**config.mk**
```make
export PLATFORM = asap7
export DESIGN_NAME = fetch_unit
export DESIGN_NICKNAME = d
export VERILOG_FILES = /design/src/rtl/fetch_unit_pkg.sv /design/src/rtl/fetch_unit.sv
export SDC_FILE = /design/constraint.sdc
export NUM_CORES = 1
export LEC_CHECK = 0
export BUFFER_PORTS_ARGS = -buffer_cell BUFx2_ASAP7_75t_R
export CELL_PAD_IN_SITES_DETAIL_PLACEMENT = 1
export CELL_PAD_IN_SITES_GLOBAL_PLACEMENT = 1
export CORE_AREA = 1 1 15.7 15.9
export CORNER = TC
export DETAILED_ROUTE_END_ITERATION = 10
export DIE_AREA = 0 0 16.7 16.9
export HOLD_SLACK_MARGIN = 2.0
export PLACE_DENSITY = 0.84
export SLEW_MARGIN = 30
export SYNTH_ARGS = -nofsm -noshare
export SYNTH_HDL_FRONTEND = slang
export SYNTH_SLANG_ARGS = --single-unit
```
**constraint.sdc**
```tcl
# times in ps, capacitances in fF
create_clock -name clk -period 540 [get_ports clk]
set_input_delay 27 -clock clk [delete_from_list [all_inputs] [get_ports clk]]
set_output_delay 27 -clock clk [all_outputs]
set_load 2 [all_outputs]
```
**src/rtl/fetch_unit_pkg.sv**
```systemverilog
// Shared definitions for the instruction fetch stage: state encoding and
// instruction-word constants.
package fetch_unit_pkg;

  typedef enum logic [1:0] {
    StReq,
    StWait,
    StHold,
    StFault
  } fetch_state_e;

  localparam int unsigned INST_BYTES = 4;
  localparam logic [31:0] NOP_INST   = 32'h0000_0013;

endpackage

```
**src/rtl/fetch_unit.sv**
```systemverilog
// Instruction fetch stage: owns the PC, issues one request at a time to a
// fixed-latency BRAM and hands words to the decoder over valid/ready.
module fetch_unit
  import fetch_unit_pkg::*;
#(
  parameter logic [31:0] RESET_PC    = 32'h0000_0000,
  parameter int unsigned MEM_LATENCY = 2
) (
  input  logic        clk,
  input  logic        rst,
  output logic        imem_en,
  output logic [31:0] imem_addr,
  input  logic [31:0] imem_rdata,
  output logic        inst_valid,
  input  logic        inst_ready,
  output logic [31:0] inst_code,
  output logic [31:0] inst_pc,
  input  logic        redirect_valid,
  input  logic [31:0] redirect_pc,
  output logic        fault,
  output logic [31:0] fetch_count
);

  localparam int unsigned CntW = $clog2(MEM_LATENCY + 1);
  localparam logic [CntW-1:0] CntLast = CntW'(MEM_LATENCY);

  fetch_state_e    state_q, state_d;
  logic [31:0]     pc_q, pc_d;
  logic [31:0]     code_q, code_d;
  logic [31:0]     ipc_q, ipc_d;
  logic            fault_q, fault_d;
  logic [31:0]     count_q, count_d;
  logic            kill_q, kill_d;
  logic [CntW-1:0] cnt_q, cnt_d;

  logic handshake;
  logic misaligned;

  always_comb begin
    state_d    = state_q;
    pc_d       = pc_q;
    code_d     = code_q;
    ipc_d      = ipc_q;
    fault_d    = fault_q;
    count_d    = count_q;
    kill_d     = kill_q;
    cnt_d      = cnt_q;

    imem_en    = (state_q == StReq) & ~redirect_valid & ~rst;
    handshake  = (state_q == StHold) & inst_ready;
    misaligned = redirect_valid & (redirect_pc[1:0] != 2'b00);

    unique case (state_q)
      StReq: begin
        if (imem_en) begin
          cnt_d   = CntW'(1);
          state_d = StWait;
        end
      end
      StWait: begin
        // rdata is only looked at on the counted cycle, so stale words never land
        if (cnt_q == CntLast) begin
          if (!kill_q && !redirect_valid) begin
            code_d  = imem_rdata;
            ipc_d   = pc_q;
            state_d = StHold;
          end else begin
            kill_d  = 1'b0;
            state_d = StReq;
          end
        end else begin
          cnt_d = cnt_q + CntW'(1);
          if (redirect_valid) kill_d = 1'b1;
        end
      end
      StHold: begin
        if (handshake) begin
          count_d = count_q + 32'd1;
          pc_d    = pc_q + 32'(INST_BYTES);
          state_d = StReq;
        end
        if (redirect_valid) state_d = StReq;
      end
      StFault: ;
      default: state_d = StReq;
    endcase

    // A redirect overrides the sequential PC, including on a handshake cycle
    if (state_q != StFault && redirect_valid) begin
      pc_d = redirect_pc;
      if (misaligned) begin
        fault_d = 1'b1;
        kill_d  = 1'b0;
        state_d = StFault;
      end
    end
  end

  always_ff @(posedge clk) begin
    if (rst) begin
      state_q <= StReq;
      pc_q    <= RESET_PC;
      code_q  <= 32'h0;
      ipc_q   <= RESET_PC;
      fault_q <= 1'b0;
      count_q <= 32'h0;
      kill_q  <= 1'b0;
      cnt_q   <= '0;
    end else begin
      state_q <= state_d;
      pc_q    <= pc_d;
      code_q  <= code_d;
      ipc_q   <= ipc_d;
      fault_q <= fault_d;
      count_q <= count_d;
      kill_q  <= kill_d;
      cnt_q   <= cnt_d;
    end
  end

  assign imem_addr   = pc_q;
  assign inst_valid  = (state_q == StHold);
  assign inst_code   = code_q;
  assign inst_pc     = ipc_q;
  assign fault       = fault_q;
  assign fetch_count = count_q;

endmodule

```
==> summary.md, run 1 <==
| Metric | Value |
|---|---|
| Most used DFF post-synth | DFFHQNx1 |
| Max clock buf depth | 2 |
| Setup bufs post-CTS | 0 |
| Hold Crit Class | primary input to register |
| PwrDens | 5970 nW/um^2 |
| Finished Cell Area | 120.7 sq um |
| Final design utilization | 0.5659 |
| Tcrit/Tclk final | 0.6953 |
| Placed cell count | 1,015 |
| Worst-Margin Slew | 163.4 ps |
| Die area | 282.2 sq um |
| Final setup violation count | 0 |
| CTS root buffer | BUFx4 |
| FF-to-FF End | fetch_count[31]$_SDFFE_PP0P_ |
| Peak VDD IR | 2.051 mV |
| Critical Path RT | 610 ps |
| WP buf/inv | 0 |
| Synth warn | 1 |
| CP cell instances | OR4x1 -> OR5x1 -> OR4x1 -> OR4x1 -> NAND2x1 |
| Total Routing Usage GR | 0.09979 |
| Worst clock skew | 6.484 ps |
| Clock tree from TritonCTS | built |
| Fin cells | 1,142 |
| Vias per inst | 6.745 |
| Hold path startpoint | rst |
| CP top delay family | simple AND/OR/NAND/NOR gates |
| Post-synthesis async set-or-reset flop share | 0 |
| Tot Pwr | 0.7208 mW |
| Final Hold Viols | 0 |
| Setup ws final | 164.5 ps |
| Gpl congestion | 0.5477 |
| CP Max Fanout | 14 |
| Max Slew Vio Count | 0 |
| Cell mode on critical path | OR4x1 |
| Largest net degree at the start of global routing | 67 |
| Setup CP Type | register to register |
| Port Buffers | 198 |
| Num CTS Buffers | 17 |
| Pre-CTS worst setup slack | 164.8 ps |
| Via count | 7,703 |
| Initial Util | 0.4360 |
| Final min period | 375.5 ps |
| Clock Latency Late Sink | 84 ps |
| FF-to-FF setup slack | 165 ps |
| First-pass GRT wire length | 3.690 mm |
| Sink Count | 134 |
| CP peak stage delay | 90 ps |
| Worst setup SP type | register |
| Sum Neg Setup Slack | 0 ps |
| Count of cell types in the netlist | 29 |
| Most common cell after layout, fill and taps aside | BUFx2 |
| Hold path cells | 2 |
| Core Region | 213.4 sq um |
| Most frequent cells in the layout | BUFx2 (295), INVx1 (142), DFFHQNx1 (134), OA211x2 (73), NAND2x1 (61) |
| Iter 0 DRT Violations | 183 |
| NumNets Final | 1,090 |
| Cells after synthesis | 750 |
| Post-DP HPWL | 1.555 mm |
| Max Fclk | 2663 MHz |
| Flops & latches, synth | 134 |
| Post-route DRC | 0 |
| Drt pass-1 iters | 3 |
| DRT Wirelength | 2.321 mm |
| H-tree levels | 4 |
| Placed inst area | 107.8 sq um |
| Vias in the first global route | 7,682 |
| Chip Width | 16.70 microns |
| Sequential fraction of the synthesis area | 0.4201 |
| Final ANT Viol Nets | 0 |
| Ports | 199 |
| Worst Hold Margin | 3.162 ps |
| GRT overflow | 0 |
| Pleak | 119.8 nW |
| Crit Reg-Reg Startpoint | fetch_count[4]$_SDFFE_PP0P_ |
| Share of cells above drive strength 1 | 0.4874 |
| Area Growth Syn to Fin | 29.80% |
| Slew HR | 0.4895 |
| Routed WL per cell | 2.032 microns |
| Die Height | 16.90 microns |
| Hold EP | imem_addr[15]$_SDFFE_PP0P_ |
| # fillers | 1,594 |
| Syn nets | 818 |
| Max_cap viols | 0 |
| Setup crit end kind | register |
| Unrepaired setup endpoints after global routing | false |
| FP Rows | 54 |
| Syn Area/Cell | 0.1240 sq um |
| Antenna Cells | 0 |
| Worst Path Arrival | 445 ps |
| Slowest cell on crit path | OR5x1 |
| Post-cts sizing count | 0 |
| R2R depth | 5 |
| Clk slew on worst S/H paths | 15 ps |
| Outcome | finished clean |
| Synth Cell Area | 93.02 sq um |
## report_power, final
part | leakage (nW) | total, mW | switching [mW] | internal [mW]
registers | 29.6 | 0.313 | 0.00779 | 0.305
logic | 81.7 | 0.0739 | 0.0349 | 0.0390
clock network | 8.57 | 0.334 | 0.118 | 0.215
## how the worst max path moves through the flow
stage,startpoint,end,cells after the start
floorplan,fetch_count[4]$_SDFFE_PP0P_,fetch_count[27]$_SDFFE_PP0P_,6
global placement,fetch_count[4]$_SDFFE_PP0P_,fetch_count[29]$_SDFFE_PP0P_,5
detailed placement,fetch_count[4]$_SDFFE_PP0P_,fetch_count[31]$_SDFFE_PP0P_,5
CTS,fetch_count[4]$_SDFFE_PP0P_,fetch_count[31]$_SDFFE_PP0P_,5
global route,fetch_count[4]$_SDFFE_PP0P_,fetch_count[27]$_SDFFE_PP0P_,5
finish,fetch_count[4]$_SDFFE_PP0P_,fetch_count[31]$_SDFFE_PP0P_,5
## cell usage after synthesis, types with 3 or more instances
cell type / number / area [sq um]
OR5x1: 13 / 1.516
AND5x1: 3 / 0.3499
NOR2x1: 17 / 1.487
OR2x2: 47 / 4.112
DFFHQNx1: 134 / 39.07
BUFx2: 43 / 3.135
XNOR2x1: 4 / 0.6998
AND3x1: 23 / 2.012
AND2x2: 23 / 2.012
OR3x1: 38 / 3.324
OR4x1: 33 / 3.368
NAND2x1: 61 / 5.336
OA211x2: 73 / 8.515
AO32x1: 13 / 1.516
AO22x1: 13 / 1.706
OA21x2: 11 / 1.123
OAI21x1: 15 / 1.750
INVx1: 143 / 6.255
AO21x1: 10 / 0.8748
AOI21x1: 5 / 0.5832
XNOR2x2: 17 / 2.726
## layout make-up
| cell class | count | area, sq um | area share |
|---|---|---|---|
| flip-flops and latches | 134 | 39.07 | 0.3236 |
| multi-input cells | 427 | 44.24 | 0.3664 |
| clock inverters | 3 | 0.2187 | 0.001811 |
| repair buffers | 299 | 22.19 | 0.1838 |
| clock buffers | 28 | 5.599 | 0.04637 |
| inverters | 143 | 6.269 | 0.05193 |
| well taps | 108 | 3.149 | 0.02608 |
## state kept, by name, summed over array words and instances (netlist names)
name / cells
inst_pc: 32
fault: 1
cnt_q: 2
fetch_count: 32
state_q: 2
kill_q: 1
imem_addr: 32
inst_code: 32
## layer usage
layer	global-route usage	vias to the layer above	wire [microns]
M1	-	3052	-
M2	0.2212	4109	930
M3	0.2003	433	1097
M4	0.03381	109	193
M5	0.03153	0	100
M6	0	0	0
M7	0	-	0
## cell families after synthesis
kind of cell    after synthesis  synth area share
simple gates                262            0.2585
buf+inv                     189            0.1044
compound gates              144            0.1803
flops                       134            0.4201
xor+xnor                     21           0.03683
## worst register-to-register path: cells and delay by family, from the launching register on
family        cells  stage delay (ps)
flops             1               67
simple gates      5              296
## repair_timing
action / 4_1_cts / 5_1_grt
hold endpoints to repair: 68 / 1
hold buffers: 93 / 1
endpoints found under the setup margin: 0 / 0
No activity file was read; power rests on OpenSTA's default activity.
==> inputs of run 2 (changes only) <==
--- a/config.mk
+++ b/config.mk
@@ -8,12 +8,12 @@
 export BUFFER_PORTS_ARGS = -buffer_cell BUFx2_ASAP7_75t_R
 export CELL_PAD_IN_SITES_DETAIL_PLACEMENT = 1
 export CELL_PAD_IN_SITES_GLOBAL_PLACEMENT = 1
-export CORE_AREA = 1 1 15.7 15.9
+export CORE_AREA = 1 1 16.2 16.4
 export CORNER = TC
 export DETAILED_ROUTE_END_ITERATION = 10
-export DIE_AREA = 0 0 16.7 16.9
+export DIE_AREA = 0 0 17.2 17.4
 export HOLD_SLACK_MARGIN = 2.0
-export PLACE_DENSITY = 0.84
+export PLACE_DENSITY = 0.79
 export SLEW_MARGIN = 30
 export SYNTH_ARGS = -nofsm -noshare
 export SYNTH_HDL_FRONTEND = slang
==> constraint.sdc (replaced) <==
# times in ps, capacitances in fF
create_clock -name clk -period 380 [get_ports clk]
set_input_delay 19 -clock clk [delete_from_list [all_inputs] [get_ports clk]]
set_output_delay 19 -clock clk [all_outputs]
set_load 2 [all_outputs]
==> summary.md, run 2 (synthesis results as in run 1) <==
| Metric | Value |
|---|---|
| Footprint of the multi-input gates | 44.24 sq um (unchanged) |
| Final setup violation count | 0 (unchanged) |
| Vias per inst | 6.628 (-1.7%) |
| Worst-Margin Slew | 165.0 ps (+1.671 ps) |
| Final ANT Viol Nets | 0 (unchanged) |
| Chip Width | 17.20 microns (+3.0%) |
| Clk slew on worst S/H paths | 16 ps (about the same) |
| FP Rows | 56 (+3.7%) |
| Antenna Cells | 0 (unchanged) |
| Port Buffers | 198 (unchanged) |
| Worst setup SP type | register |
| Unrepaired setup endpoints after global routing | false |
| Max Slew Vio Count | 0 (unchanged) |
| Max_cap viols | 0 (unchanged) |
| Crit Reg-Reg Startpoint | imem_addr[6]$_SDFFE_PP0P_ |
| Peak VDD IR | 3.017 mV (+47%) |
| CP Max Fanout | 15 (+1) |
| Via count | 7,808 (+1.4%) |
| Max clock buf depth | 2 (unchanged) |
| Largest net degree at the start of global routing | 69 (+3.0%) |
| Die area | 299.3 sq um (+6.0%) |
| Final Hold Viols | 0 (unchanged) |
| Num CTS Buffers | 17 (unchanged) |
| Die Height | 17.40 microns (+3.0%) |
| Worst Setup SP | imem_addr[6]$_SDFFE_PP0P_ |
| GRT overflow | 0 (unchanged) |
| Sum Neg Setup Slack | 0 ps (unchanged) |
| DRT Wirelength | 2.386 mm (+2.8%) |
| Outcome | finished clean |
| PwrDens | 8437 nW/um^2 (+41%) |
| Gr busiest metal | M2 |
| Pre-CTS worst setup slack | 37.90 ps (-126.9 ps) |
| GR Util M3 | 0.1875 (-0.01271) |
| Setup CP Type | register to register |
| First-pass GRT wire length | 3.761 mm (+1.9%) |
| Drt pass-1 iters | 3 (unchanged) |
| Final design utilization | 0.5384 (-0.02749) |
| Tot Pwr | 1.042 mW (+45%) |
| NumNets Final | 1,121 (+2.8%) |
| Routed WL per cell | 2.025 microns (-0.34%) |
| Tcrit/Tclk final | 0.9101 (+0.2147) |
| Slew HR | 0.4843 (-0.005220) |
| Area Growth Syn to Fin | 32.79% |
| Gpl congestion | 0.5408 (-1.3%) |
| Seq. cell area | 39.07 sq um (unchanged) |
| CTS root buffer | BUFx4 |
| Post-route DRC | 0 (unchanged) |
| Ports | 199 (unchanged) |
| Post-cts sizing count | 0 (unchanged) |
| Critical Path RT | 455 ps (-155 ps) |
| Clock tree from TritonCTS | built |
| Max Fclk | 2892 MHz (+8.6%) |
| M4 Resource Use GR | 0.03503 (+0.001219) |
| Total Routing Usage GR | 0.09585 (-0.003945) |
| Hold Crit Class | primary input to register |
| Setup ws final | 34.17 ps (-130.4 ps) |
| Share of cells above drive strength 1 | 0.5028 (+0.01539) |
| Initial Util | 0.4054 (-0.03053) |
| Most frequent cells in the layout | BUFx2 (317), INVx1 (142), DFFHQNx1 (134), OA211x2 (73), NAND2x1 (61) |
| Iter 0 DRT Violations | 174 (-4.9%) |
| Setup crit end kind | register |
| Most common cell after layout, fill and taps aside | BUFx2 |
| Pleak | 122.7 nW (+2.5%) |
| Vias in the first global route | 7,513 (-2.2%) |
| # fillers | 1,692 (+6.1%) |
| Clock Latency Late Sink | 83 ps (about the same) |
| FF-to-FF setup slack | 34 ps (-130 ps) |
| Post-DP HPWL | 1.626 mm (+4.6%) |
| Worst Path Arrival | 421 ps (-24 ps) |
| Worst clock skew | 5.503 ps (-0.9803 ps) |
| Hold path startpoint | imem_rdata[15] |
| H-tree levels | 4 (unchanged) |
| Final min period | 345.8 ps (-29.65 ps) |
| Worst Hold Margin | 6.254 ps (+3.091 ps) |
| M2 usage | 0.2184 (-0.002885) |
| Core Region | 229.4 sq um (+7.5%) |
| Sink Count | 134 (unchanged) |
-- run 2: cell count changes in the layout (fill, tap and decap cells not counted), sizes merged --
cell,before,now
INV,146,151
BUF,327,353
CKINVDC,0,1
-- run 2: critical path, cell delays in order (launching register included) --
cell and delay (ps):
DFFHQNx1 64, OR5x1 70, OR4x1 83, OR5x1 64
XNOR2x1 24, OA211x2 31
-- run 2: final timing paths --
path              depth (start not counted)                         end
setup / recovery                          5  imem_addr[31]$_SDFFE_PP0P_
hold / removal                            4  inst_code[15]$_SDFFE_PP0P_
setup reg to reg                          5  imem_addr[31]$_SDFFE_PP0P_
hold reg to reg                           2       cnt_q[1]$_SDFFE_PP0P_
-- run 2: stage by stage --
stage | std cells | cell area [sq um]
2_1_floorplan | 750 | 93.02
3_3_place_gp | 1028 | 108.7
3_5_place_dp | 1028 | 108.7
4_1_cts | 1167 | 122.7
5_1_grt | 1178 | 123.5
6_report | 1178 | 123.5
-- run 2: timing repair --
item	4_1_cts	5_1_grt
hold buffers	107	11
setup buffers	0	0
hold endpoints to repair	70	11
endpoints found under the setup margin	0	0
-- run 2: cell type report --
class	instances	area share
Tap cell	112	0.02644
Clock buffer	23	0.04178
Multi-Input combinational cell	427	0.3581
Timing Repair Buffer	330	0.1978
Sequential cell	134	0.3163
Clock inverter	9	0.008735
Inverter	143	0.05076
-- run 2: per-layer routing --
metal  share of wire  wire (microns)
M4             0.093             222
M6                 0               0
M3              0.47            1128
M7                 0               0
M2              0.40             947
M5             0.036              86
-- run 2: power breakdown --
part | switching [mW] | internal [mW]
Clock | 0.187 | 0.300
Combinational | 0.0514 | 0.0595
Sequential | 0.0109 | 0.434
